--- src/rtl/alu_pkg.sv ---
// Shared definitions for the sequential divider: FSM encoding and default width.
package alu_pkg;

    localparam int unsigned DEFAULT_WIDTH = 32;

    typedef enum logic [1:0] {
        IDLE = 2'd0,
        RUN  = 2'd1,
        DONE = 2'd2
    } state_t;

endpackage

--- src/rtl/sub32.sv ---
// Combinational subtractor: diff = a - b, borrow set when b > a.
module sub32
    import alu_pkg::*;
#(
    parameter int unsigned W = DEFAULT_WIDTH + 1
) (
    input  logic [W-1:0] a,
    input  logic [W-1:0] b,
    output logic [W-1:0] diff,
    output logic         borrow
);

    assign {borrow, diff} = {1'b0, a} - {1'b0, b};

endmodule

--- src/rtl/alu_div32.sv ---
// Unsigned restoring divider: one quotient bit per cycle, MSB first,
// with a one-cycle divide-by-zero shortcut.
module alu_div32
    import alu_pkg::*;
#(
    parameter int unsigned WIDTH = DEFAULT_WIDTH
) (
    input  logic             clk,
    input  logic             rst,
    input  logic             en,
    input  logic             start,
    input  logic [WIDTH-1:0] A,
    input  logic [WIDTH-1:0] B,
    output logic [WIDTH-1:0] Q,
    output logic [WIDTH-1:0] R,
    output logic             DZ,
    output logic             busy,
    output logic             done
);

    localparam int unsigned CW = $clog2(WIDTH) + 1;

    state_t           state;
    logic [CW-1:0]    cnt;
    logic [WIDTH-1:0] dvd;
    logic [WIDTH-1:0] rem;
    logic [WIDTH-1:0] div_b;

    logic [WIDTH:0]   shifted;
    logic [WIDTH:0]   diff;
    logic             borrow;
    logic [WIDTH-1:0] rem_next;
    logic [WIDTH-1:0] dvd_next;
    logic             diff_msb_unused;

    // Partial remainder gains the next dividend bit; quotient bits shift into dvd.
    assign shifted = {rem, dvd[WIDTH-1]};

    sub32 #(.W(WIDTH + 1)) u_sub (
        .a      (shifted),
        .b      ({1'b0, div_b}),
        .diff   (diff),
        .borrow (borrow)
    );

    // After a successful subtract the result is below the divisor, so the top bit is always zero.
    assign diff_msb_unused = diff[WIDTH];
    assign rem_next        = borrow ? shifted[WIDTH-1:0] : diff[WIDTH-1:0];
    assign dvd_next        = {dvd[WIDTH-2:0], ~borrow};

    always_ff @(posedge clk) begin
        if (rst) begin
            state <= IDLE;
            cnt   <= '0;
            dvd   <= '0;
            rem   <= '0;
            div_b <= '0;
            Q     <= '0;
            R     <= '0;
            DZ    <= 1'b0;
            busy  <= 1'b0;
            done  <= 1'b0;
        end else begin
            done <= 1'b0;
            case (state)
                IDLE: begin
                    if (en && start) begin
                        div_b <= B;
                        dvd   <= A;
                        rem   <= '0;
                        cnt   <= '0;
                        if (B == '0) begin
                            state <= DONE;
                            Q     <= '1;
                            R     <= A;
                            DZ    <= 1'b1;
                            done  <= 1'b1;
                        end else begin
                            state <= RUN;
                            busy  <= 1'b1;
                        end
                    end
                end
                RUN: begin
                    rem <= rem_next;
                    dvd <= dvd_next;
                    cnt <= cnt + CW'(1);
                    if (cnt == CW'(WIDTH - 1)) begin
                        state <= DONE;
                        busy  <= 1'b0;
                        done  <= 1'b1;
                        Q     <= dvd_next;
                        R     <= rem_next;
                        DZ    <= 1'b0;
                    end
                end
                DONE: begin
                    state <= IDLE;
                end
                default: begin
                    state <= IDLE;
                    busy  <= 1'b0;
                end
            endcase
        end
    end

endmodule

--- config.mk ---
export PLATFORM = asap7
export DESIGN_NAME = alu_div32
export DESIGN_NICKNAME = d
export VERILOG_FILES = /design/src/rtl/alu_pkg.sv /design/src/rtl/sub32.sv /design/src/rtl/alu_div32.sv
export SDC_FILE = /design/constraint.sdc
export NUM_CORES = 1
export LEC_CHECK = 0
export BUFFER_PORTS_ARGS = -buffer_cell BUFx2_ASAP7_75t_R
export CORE_MARGIN = 1
export CORE_UTILIZATION = 39
export CORNER = BC
export CTS_CLUSTER_DIAMETER = 15
export DETAILED_ROUTE_END_ITERATION = 10
export GPL_TIMING_DRIVEN = 0
export RECOVER_POWER = 50
export SLEW_MARGIN = 20
export SYNTH_ARGS = -nofsm -noshare
export SYNTH_HDL_FRONTEND = slang
export SYNTH_HIERARCHICAL = 1
export SYNTH_MINIMUM_KEEP_SIZE = 0
export SYNTH_SLANG_ARGS = --single-unit
--- constraint.sdc ---
# times in ps, capacitances in fF
create_clock -name clk -period 665 [get_ports clk]
set_input_delay 33.25 -clock clk [delete_from_list [all_inputs] [get_ports clk]]
set_output_delay 33.25 -clock clk [all_outputs]
set_load 3 [all_outputs]
==> results summary, run 1 <==
The arrival time at the worst endpoint is 452 ps. The detailed router finished its first iteration with 385 violations. The global placer's final weighted congestion is 0.5921. For this run, the top clock speed supported by timing is 2524 MHz. Setup repair after global routing left no endpoint under its margin.

The critical path is of the reg2reg type. The type of element launching the critical path is a register. The endpoint identified for the worst register-to-register timing path is R[10]. Leaving out fill and tap cells, the most frequent cell in the layout is BUFx2_ASAP7_75t_R. The logic depth of the worst register-to-register path came out at 15. The placed standard-cell area is 195.4 um2.

Tracing the worst setup path back leads to its startpoint at div_b[4]. The maximum resistive drop on vdd came out at 0.002735 V. In this run the most critical hold path is launched from B[26]. The post-CTS setup buffer count came out at 0.

In the routed layout, each cell is associated on average with a via count of 7.652. The synthesized area divided by synthesized cell count came out at 0.1151 um2. TritonCTS built the clock tree. The depth of the CTS H-tree came out at 4. During I/O placement, the number of pins put on the boundary was 135.

The final critical delay including setup and external delays is 396.3 ps. The width of the die is 23.54 um. The detail-routed net length per standard cell is 2.496 um. The class of the worst hold path is in2reg.

Headroom to the max-slew limit came out at 79.00%. The worst-case register-to-register setup slack came out at 269 ps. The die is 23.54 um tall. The number of setup violations in the final report came out at 0. After clock tree synthesis, the clock-pin slew on the worst setup and hold paths is 12 ps. The internal power consumption came out at 817.9 uW. The latest clock arrival within the worst-skew pair came out at 63 ps. The area of the mapped netlist is 181.0 um2. The synthesis warning total came out at 33.

Once detailed placement completed, the half-perimeter wirelength came to 3.839 mm. The part of the total power dissipated in sequential elements came out at 37.5%. The maximum buffer depth of the clock tree came out at 2. The via count of the routed design is 14,750. The switching fraction of total power is 25.74%. The portion of total power attributed to combinational logic came out at 19.0%. The startpoint identified for the worst register-to-register timing path is div_b[4].

The maximum number of pins on one net before global-route repair is 17. The flow ran to the end, and the final reports show no timing, DRC or antenna violations. The aggregate negative setup slack is 0 ps. Once detail routing completed, the nets flagged for antenna violations numbered 0. The initial utilization of the core area, before any placement, comes to 39.48%. The number of antenna diodes in the final layout is 0.

The number of optimization iterations in the first detailed-route pass is 4. The clock tree skew after final layout came out at 6.206 ps. The cell sitting at the root of the clock tree is a BUFx8_ASAP7_75t_R. The number of global-route vias before repair came out at 13,600. At the pin with the least slew margin, the transition time is 67.20 ps. The worst path required time came out at 721 ps. The number of remaining DRC errors came out at 0. The total detailed-routing wirelength came out at 4.813 mm. In the final design database the tool counted 1,828 nets.

The number of buffers created by CTS is 17. The top cell types in the final layout, fill and taps aside, are BUFx2_ASAP7_75t_R (296), INVx1_ASAP7_75t_R (206), OA211x2_ASAP7_75t_R (198). The total leakage power is 0.1581 uW. Clock tree synthesis found a total of 171 sinks. Relative to the synthesized area, the layout overhead comes to 13.38%. The count of buffers inserted at the top-level ports came out at 134.

In the global route stage, overall resource usage came out at 10.29%. The analysis attributes to net switching a power of 283.6 uW. In this run the worst path has a maximum fanout of 10. The fraction of the cycle the final worst path needs came out at 59.59%.

The initialized floorplan defines 79 standard-cell rows. For hold timing, the worst endpoint is div_b[26]. The synthesized netlist cell count is 1,573. The worst setup path is captured at a register. The core region is 458.4 um2.

The power per cell area is 5369 nW/um2. The die covers 554.2 um2. The fraction of layout cells with a size suffix above 1 came out at 50.51%. The number of hold violations in the final report came out at 0.

The first global-routing pass estimated 7.242 mm of wire. The part of the power in the clock network is 43.6%. The remaining global-route overflow came out at 0.

The number of cells traversed by the worst hold path is 3. Across the run, the number of max-cap violations was 0. The final cell area excluding filler cells came out at 205.2 um2. The max-slew violation count came out at 0.
## worst max-delay path, cell delays in order, from the launching register on
cell	delay [ps]
DFFHQNx1_ASAP7_75t_R	41
INVx1_ASAP7_75t_R	13
XNOR2x1_ASAP7_75t_R	22
OA211x2_ASAP7_75t_R	31
OA31x2_ASAP7_75t_R	23
OA21x2_ASAP7_75t_R	22
AO211x2_ASAP7_75t_R	22
AO211x2_ASAP7_75t_R	21
AND3x1_ASAP7_75t_R	15
AOI211x1_ASAP7_75t_R	26
INVx1_ASAP7_75t_R	28
BUFx2_ASAP7_75t_R	32
AND2x2_ASAP7_75t_R	21
OA21x2_ASAP7_75t_R	19
OA211x2_ASAP7_75t_R	23
OR4x1_ASAP7_75t_R	25
## power groups by stage
stage	Sequential, uW	Clock [uW]	Combinational (uW)
final	413	480	209
after global routing	413	496	217
after CTS	413	484	208
after detailed placement	424	0	204
after global placement	424	0	203
after floorplan	424	0	170
## per-stage QoR
stage	total power [uW]	hold WS [ps]	util, %	setup WS (ps)	cells
final	1102	3.190	44.77	268.7	1928
after global routing	1126	0.1673	44.77	254.4	1928
after CTS	1105	0.1164	44.77	267.6	1928
after detailed placement	627.8	42.30	42.63	265.5	1866
after global placement	626.8	42.07	42.63	266.5	1866
after floorplan	593.8	39.10	-	310.5	1574
## state kept, by name, summed over array words and instances, names as in the netlist
register  cells
DZ            1
Q            32
R            32
busy          1
cnt           6
div_b        32
done          1
dvd          32
rem          32
state         2
## area by class of cell
cell class | count | area, um2
timing repair buffer | 166 | 12.10
fill | 2437 | 253.2
buffer | 133 | 10.12
inverter | 206 | 9.010
tie | 2 | 0.08748
multi-input combinational | 1062 | 112.0
sequential | 171 | 49.86
clock inverter | 2 | 0.1750
tap | 158 | 4.607
clock buffer | 28 | 7.290
## metal layers
metal,up-vias,wire [um],GRT usage (%)
M1,5816,-,-
M2,8039,1951,23.73
M3,757,2371,21.30
M4,125,335,2.364
M5,10,131,2.270
M6,6,2,0
M7,-,22,0.4016
## worst max-delay path by stage
stage	to	slack, ps
6_report	R[10]	269
5_1_grt	R[5]	254
4_1_cts	R[10]	268
3_5_place_dp	R[10]	265
3_3_place_gp	R[10]	266
2_1_floorplan	R[10]	310
## what timing repair did
action | CTS | global route
gates resized for setup | 0 | 0
hold buffers | 32 | 0
hold endpoints to repair | 32 | 0
Note: power is estimated with default switching activity, not from simulation.
==> run 2: changes to the inputs <==
==> constraint.sdc (replaced) <==
# times in ps, capacitances in fF
create_clock -name clk -period 385 [get_ports clk]
set_input_delay 19.25 -clock clk [delete_from_list [all_inputs] [get_ports clk]]
set_output_delay 19.25 -clock clk [all_outputs]
set_load 3 [all_outputs]
==> results summary, run 2 (synthesized netlist as in run 1, its figures left out) <==
The flow ran to the end, and the final reports show no timing, DRC or antenna violations. The depth of the CTS H-tree came out at 4. The placed standard-cell area is 195.4 um2.

The first-pass GRT wire length is 7.325 mm. The starting density of the core came out at 39.48%. The number of clock sinks is 171. The synthesis-to-finish area growth came out at 15.53%. After clock tree synthesis, the clock-pin slew on the worst setup and hold paths is 11 ps. In this run the tool buffered the top-level ports with 134 buffer cells.

The vertical die dimension came out at 23.54 um. The total detailed-routing wirelength is 4.850 mm. The utilization after layout is 45.61%. The number of hold violations in the final report came out at 0.

Global routing consumed, over all layers together, 10.39% of the routing resources. The upper clock frequency limit came out at 2663 MHz. The number of buffers created by CTS is 17. 135 I/O pins were placed.

IR analysis of the VDD net gives a maximum drop of 0.004750 V. The worst reg2reg path startpoint is rem[3]. The floorplan die area came out at 554.2 um2. The worst setup path is of the reg2reg kind. Before antenna repair, the detailed router went through 4 iterations. The count of nets left with antenna violations after detail routing is 0.

For the final database, setup skew stands at 5.867 ps. The cell sitting at the root of the clock tree is a BUFx8_ASAP7_75t_R. The tightest slew margin relative to the limit is 79.18%. The number of maximum-capacitance violations is 0.

The fraction of layout cells with a size suffix above 1 came out at 52.00%. The number of global-route vias before repair was 13,930. The power per cell area is 9166 nW/um2. Setup repair after global routing left no endpoint under its margin. The number of setup violations in the final report came out at 0. In this run the worst hold path is classified as in2reg. The M3 wirelength from detailed routing is 2.414 mm. The latest clock arrival within the worst-skew pair is 62 ps.

The repair_antennas step left the layout with diodes totalling 0. Detailed routing placed a total of 341 um of wire on M4. STA classifies the critical path startpoint as a register. The critical path starts at rem[3].

The global placer's final weighted congestion came out at 0.5921. Using the TritonRoute via totals, the vias-per-cell ratio works out to 7.597. The max-slew violation count came to 0. The region available for standard cell placement spans 458.4 um2.

The measured slew at the worst slew-check pin is 66.63 ps. The maximum buffer depth of the clock tree is 2. The count of nets after finishing is 1,881. The number of DRC violations after detailed-routing iteration 0 is 371. The width of the die is 23.54 um. The final cell area excluding filler cells is 209.1 um2. The critical path's largest stage delay is 34 ps. The largest fanout on the critical path is 10. The fraction of the cycle the final worst path needs came out at 97.52%. Detailed placement finished with a half-perimeter wire length of 3.839 mm. After floorplanning, the core was divided into 79 placement rows. In this run the most critical hold path is launched from B[10]. The via count of the routed design came out at 15,050. The total leakage power came out at 0.1606 uW.

The maximum number of pins on one net before global-route repair is 17. Leaving out fill and tap cells, the most frequent cell in the layout is BUFx2_ASAP7_75t_R. The wire length the detailed router placed on M2 came out at 1.939 mm. The type of element capturing the critical path is a register. The cell with the biggest individual delay on the critical path is DFFHQNx1_ASAP7_75t_R. The remaining global-route overflow came out at 0. Data arrives at the worst endpoint at 432 ps.

Traced cell by cell, the critical path runs through INVx1 > XNOR2x1 > OA211x2 > OA31x2 > OA21x2 > AO211x2 > AO211x2 > AND3x1 > AOI211x1 > BUFx3 > BUFx2 > AND2x2 > OA21x2 > OA211x2 > OR4x1. For the worst setup path, the data required time is 442 ps. The number of remaining DRC errors came out at 0. Leaving out fill and tap cells, the most frequent cells in the layout are BUFx2_ASAP7_75t_R (348), INVx1_ASAP7_75t_R (205), OA211x2_ASAP7_75t_R (198). Dividing the detail-routed wire length by the instance count gives 2.448 um. TritonCTS built the clock tree. Counting I/O delays and the setup requirement, the final critical path takes 375.5 ps.
## run 2: cell count changes in the layout (fill, tap and decap cells not counted)
| cell | before | now |
|---|---|---|
| BUFx2_ASAP7_75t_R | 296 | 348 |
| BUFx3_ASAP7_75t_R | 1 | 2 |
| INVx1_ASAP7_75t_R | 206 | 205 |
| INVx2_ASAP7_75t_R | 0 | 1 |
## run 2: final timing paths
| check | endpoint | slack (ps) | cells after the start |
|---|---|---|---|
| max | R[17] | 10 | 15 |
| min | div_b[10] | 3 | 4 |
| max reg2reg | R[17] | 10 | 15 |
| min reg2reg | dvd[0] | 43 | 1 |
## run 2: stage by stage
step | hold slack (ps) | power (uW) | instances | TNS (ps) | worst slack [ps]
floorplan | 30.33 | 1026 | 1574 | 0 | 30.46
global placement | 42.07 | 1082 | 1866 | -256.3 | -13.52
detailed placement | 42.30 | 1084 | 1866 | -286.0 | -14.51
CTS | 0.02354 | 1920 | 1979 | 0 | 11.76
global route | 0.09152 | 1958 | 1981 | 0 | 0.5695
finish | 2.567 | 1917 | 1981 | 0 | 9.548
## run 2: final cells by class
type | count | area, um2
fill | 2451 | 249.3
multi-input combinational | 1062 | 112.0
sequential | 171 | 49.86
timing repair buffer | 219 | 15.98
buffer | 133 | 10.12
inverter | 206 | 9.025
clock buffer | 28 | 7.290
tap | 158 | 4.607
clock inverter | 2 | 0.1750
tie | 2 | 0.08748
## run 2: where the power goes
group | switching [uW] | internal, uW
Combinational | 189 | 185
Sequential | 10.8 | 702
Clock | 295 | 535
## run 2: what timing repair did
action,in CTS,in global routing
gates resized for setup,1,0
endpoints found under the hold margin,33,2
endpoints found under the setup margin,28,0
hold buffers,82,2
setup buffers,1,0
## run 2: routing by layer
layer / vias up / share of wire, % / GRT usage (%)
M7: - / 0.45 / 0.4016
M6: 6 / 0.021 / 0
M5: 8 / 2.7 / 2.284
M4: 127 / 7.0 / 2.329
M3: 792 / 50 / 21.71
M2: 8191 / 40 / 23.78
M1: 5926 / - / -
## run 2: worst max-delay path: cells and delay by family (launching register included)
| family | cells | cell delay (ps) |
|---|---|---|
| AND/OR/NAND/NOR | 3 | 63 |
| AO/OA/AOI/OAI | 8 | 179 |
| buffers and inverters | 3 | 64 |
| XOR/XNOR | 1 | 25 |
| flip-flops | 1 | 34 |
==> run 3: changes to the inputs <==
--- a/config.mk
+++ b/config.mk
@@ -13,6 +13,8 @@
 export DETAILED_ROUTE_END_ITERATION = 10
 export GPL_TIMING_DRIVEN = 0
 export RECOVER_POWER = 50
+export REMOVE_ABC_BUFFERS = 1
+export SETUP_SLACK_MARGIN = 15.0
 export SLEW_MARGIN = 20
 export SYNTH_ARGS = -nofsm -noshare
 export SYNTH_HDL_FRONTEND = slang
==> results summary, run 3 (synthesized netlist as in run 1, its figures left out) <==
The flow ran to the end, and the final reports show no timing, DRC or antenna violations. Setup violations remaining at the end of the flow were counted as 0. The fraction of layout cells with a size suffix above 1 came out at 49.97%. The first detailed-routing pass ran for 4 iterations. The power per cell area came out at 9345 nW/um2.

Setup repair after global routing left no endpoint under its margin. The area taken by flip-flops and latches came out at 49.89 um2. The number of placed instances with taps included came out at 1,753.

The count of pins on the block boundary is 135. The overall fraction of global-route tracks in use is 9.562%. At the pin with the least slew margin, the transition time is 228.6 ps. In this run the tool buffered the top-level ports with 134 buffer cells.

The row count is 79. The clock tree from TritonCTS is done. The global placer's final weighted congestion came out at 0.5937. The class of the worst hold path is in2reg.

The number of clock sinks is 171. Once detail routing completed, the nets flagged for antenna violations numbered 0. The upper clock frequency limit came out at 2663 MHz. The tightest slew margin relative to the limit is 28.58%. The width of the die came out at 23.54 um. The length of routed M4 wiring is 342 um. The total detailed-routing wirelength came out at 4.463 mm. Along the worst path, the maximum fanout reaches 89. After layout, the worst setup slack is 9.517 ps.

The worst-case IR drop observed on VDD is 0.003972 V. The number of hold violations in the final report is 0. The maximum number of pins on one net before global-route repair came out at 132. The first-pass GRT wire length came out at 6.907 mm. The CTS clock-pin slew for the worst setup and hold paths came out at 12 ps. Leaving out fill and tap cells, the most frequent cell in the layout is BUFx2_ASAP7_75t_R.

The final cell count without fillers came out at 1,879. The number of global-route vias before repair came out at 13,420. The number of diodes added for antenna fixing came out at 0.

The synthesis-to-finish area growth is 13.67%. Once layout is complete, the utilization of the core stands at 44.88%. The via count of the routed design came out at 14,560.

The critical path in this run is classified as reg2reg. The fill cell instance count of the final layout came out at 2,427. The total overflow left after global routing is 0. The vertical die dimension came out at 23.54 um. The hold path startpoint is rst. OpenSTA, run right after detailed placement, puts the worst setup slack at -181.2 ps. The clock tree skew after final layout came out at 7.325 ps.

The arrival time at the worst endpoint is 433 ps. The M3 wirelength from detailed routing came out at 2.131 mm. The fraction of the cycle the final worst path needs is 97.53%. Once the floorplan was initialized, standard cells occupied 39.48% of the core.

The detail-routed net length per standard cell came out at 2.375 um. The core box area came out at 458.4 um2. The max-slew violation count came to 0. In the layout the commonest cells are BUFx2_ASAP7_75t_R (223), OA211x2_ASAP7_75t_R (198), INVx1_ASAP7_75t_R (196).

The startpoint identified for the worst register-to-register timing path is state[1]. The latest clock arrival within the worst-skew pair came out at 64 ps. CTS placed an instance of BUFx8_ASAP7_75t_R at the clock tree root.

The type of element launching the critical path is a register. The floorplan die area is 554.2 um2. Counting I/O delays and the setup requirement, the final critical path takes 375.5 ps.

The sum of internal, switching and leakage power is 1923 uW. The maximum buffer depth of the clock tree came out at 2. The detailed router finished its first iteration with 336 violations. The count of nets after finishing came out at 1,777. The type of element capturing the critical path is a register. In the routed design, unresolved DRC markers number 0. STA puts the critical path data required time at 442 ps.

The area used by multi-input combinational logic came out at 112.2 um2. The most critical setup path has its startpoint at state[1]. The wire length the detailed router placed on M2 is 1.823 mm. CTS built an H-tree with a depth of 4. Summed over all cells, the static leakage comes to 0.1613 uW. The number of maximum-capacitance violations is 0. The number of vias per cell after detailed routing is 7.747. The number of buffers created by CTS is 17. Once detailed placement completed, the half-perimeter wirelength came to 3.033 mm.
[run 3: cell count changes in the layout (fill, tap and decap cells not counted), moves of 2 or more]
cell / before / now
INVx1_ASAP7_75t_R: 205 / 196
INVx3_ASAP7_75t_R: 1 / 8
BUFx4f_ASAP7_75t_R: 4 / 2
DFFHQNx2_ASAP7_75t_R: 0 / 2
BUFx12_ASAP7_75t_R: 4 / 2
INVx2_ASAP7_75t_R: 1 / 9
OR3x1_ASAP7_75t_R: 40 / 38
BUFx24_ASAP7_75t_R: 1 / 3
BUFx3_ASAP7_75t_R: 2 / 7
OR3x2_ASAP7_75t_R: 0 / 2
BUFx16f_ASAP7_75t_R: 16 / 30
DFFHQNx1_ASAP7_75t_R: 171 / 169
BUFx2_ASAP7_75t_R: 348 / 223
[run 3: path summary, 6_finish.rpt]
path	to	slack [ps]	cells after the start
max	R[3]	10	7
min	DZ	3	4
max reg2reg	R[3]	10	7
min reg2reg	dvd[0]	43	1
[run 3: metrics by stage]
step           area, um2  hold slack (ps)  TNS (ps)
6_report           205.7            2.619         0
2_1_floorplan      170.9            13.98    -23797
5_1_grt            205.7           0.8756         0
4_1_cts            206.1          0.08218         0
3_3_place_gp       185.3            41.88    -72074
3_5_place_dp       191.4            42.20    -13436
[run 3: critical path, stage by stage (launching register included)]
cell                  delay, ps
DFFHQNx2_ASAP7_75t_R         45
BUFx16f_ASAP7_75t_R          18
INVx1_ASAP7_75t_R            26
OR5x1_ASAP7_75t_R            44
OR2x6_ASAP7_75t_R            35
BUFx16f_ASAP7_75t_R          28
OA211x2_ASAP7_75t_R          68
OR4x1_ASAP7_75t_R            27
[run 3: layer usage]
metal  part of all wire, %  vias to the layer above  GRT usage [%]
M2                      41                     7901          22.61
M6                       0                        2              0
M1                       -                     5719              -
M5                     3.5                        2          2.962
M4                     7.7                      128          1.974
M7                    0.18                        -         0.1506
M3                      48                      804          18.98
[run 3: final cells by class]
type | instances | area share, %
Clock buffer | 25 | 3.437
Clock inverter | 7 | 0.2693
Inverter | 206 | 4.465
Multi-Input combinational cell | 1063 | 54.55
Sequential cell | 171 | 24.25
Tap cell | 158 | 2.239
Tie cell | 2 | 0.04252
Timing Repair Buffer | 246 | 10.72
Timing Repair inverter | 1 | 0.02835
[run 3: what timing repair did]
item | in CTS | in global routing
hold buffers | 82 | 0
setup buffers | 7 | 2
resized for setup | 16 | 0
pin swaps | 2 | 3
endpoints found under the hold margin | 47 | 0
cloned | 2 | 0
endpoints found under the setup margin | 134 | 20
[run 3: report_power, final]
group          switching [uW]  internal, uW
Clock                     307           534
Combinational             178           187
Sequential               14.0           702
Total                     500          1420
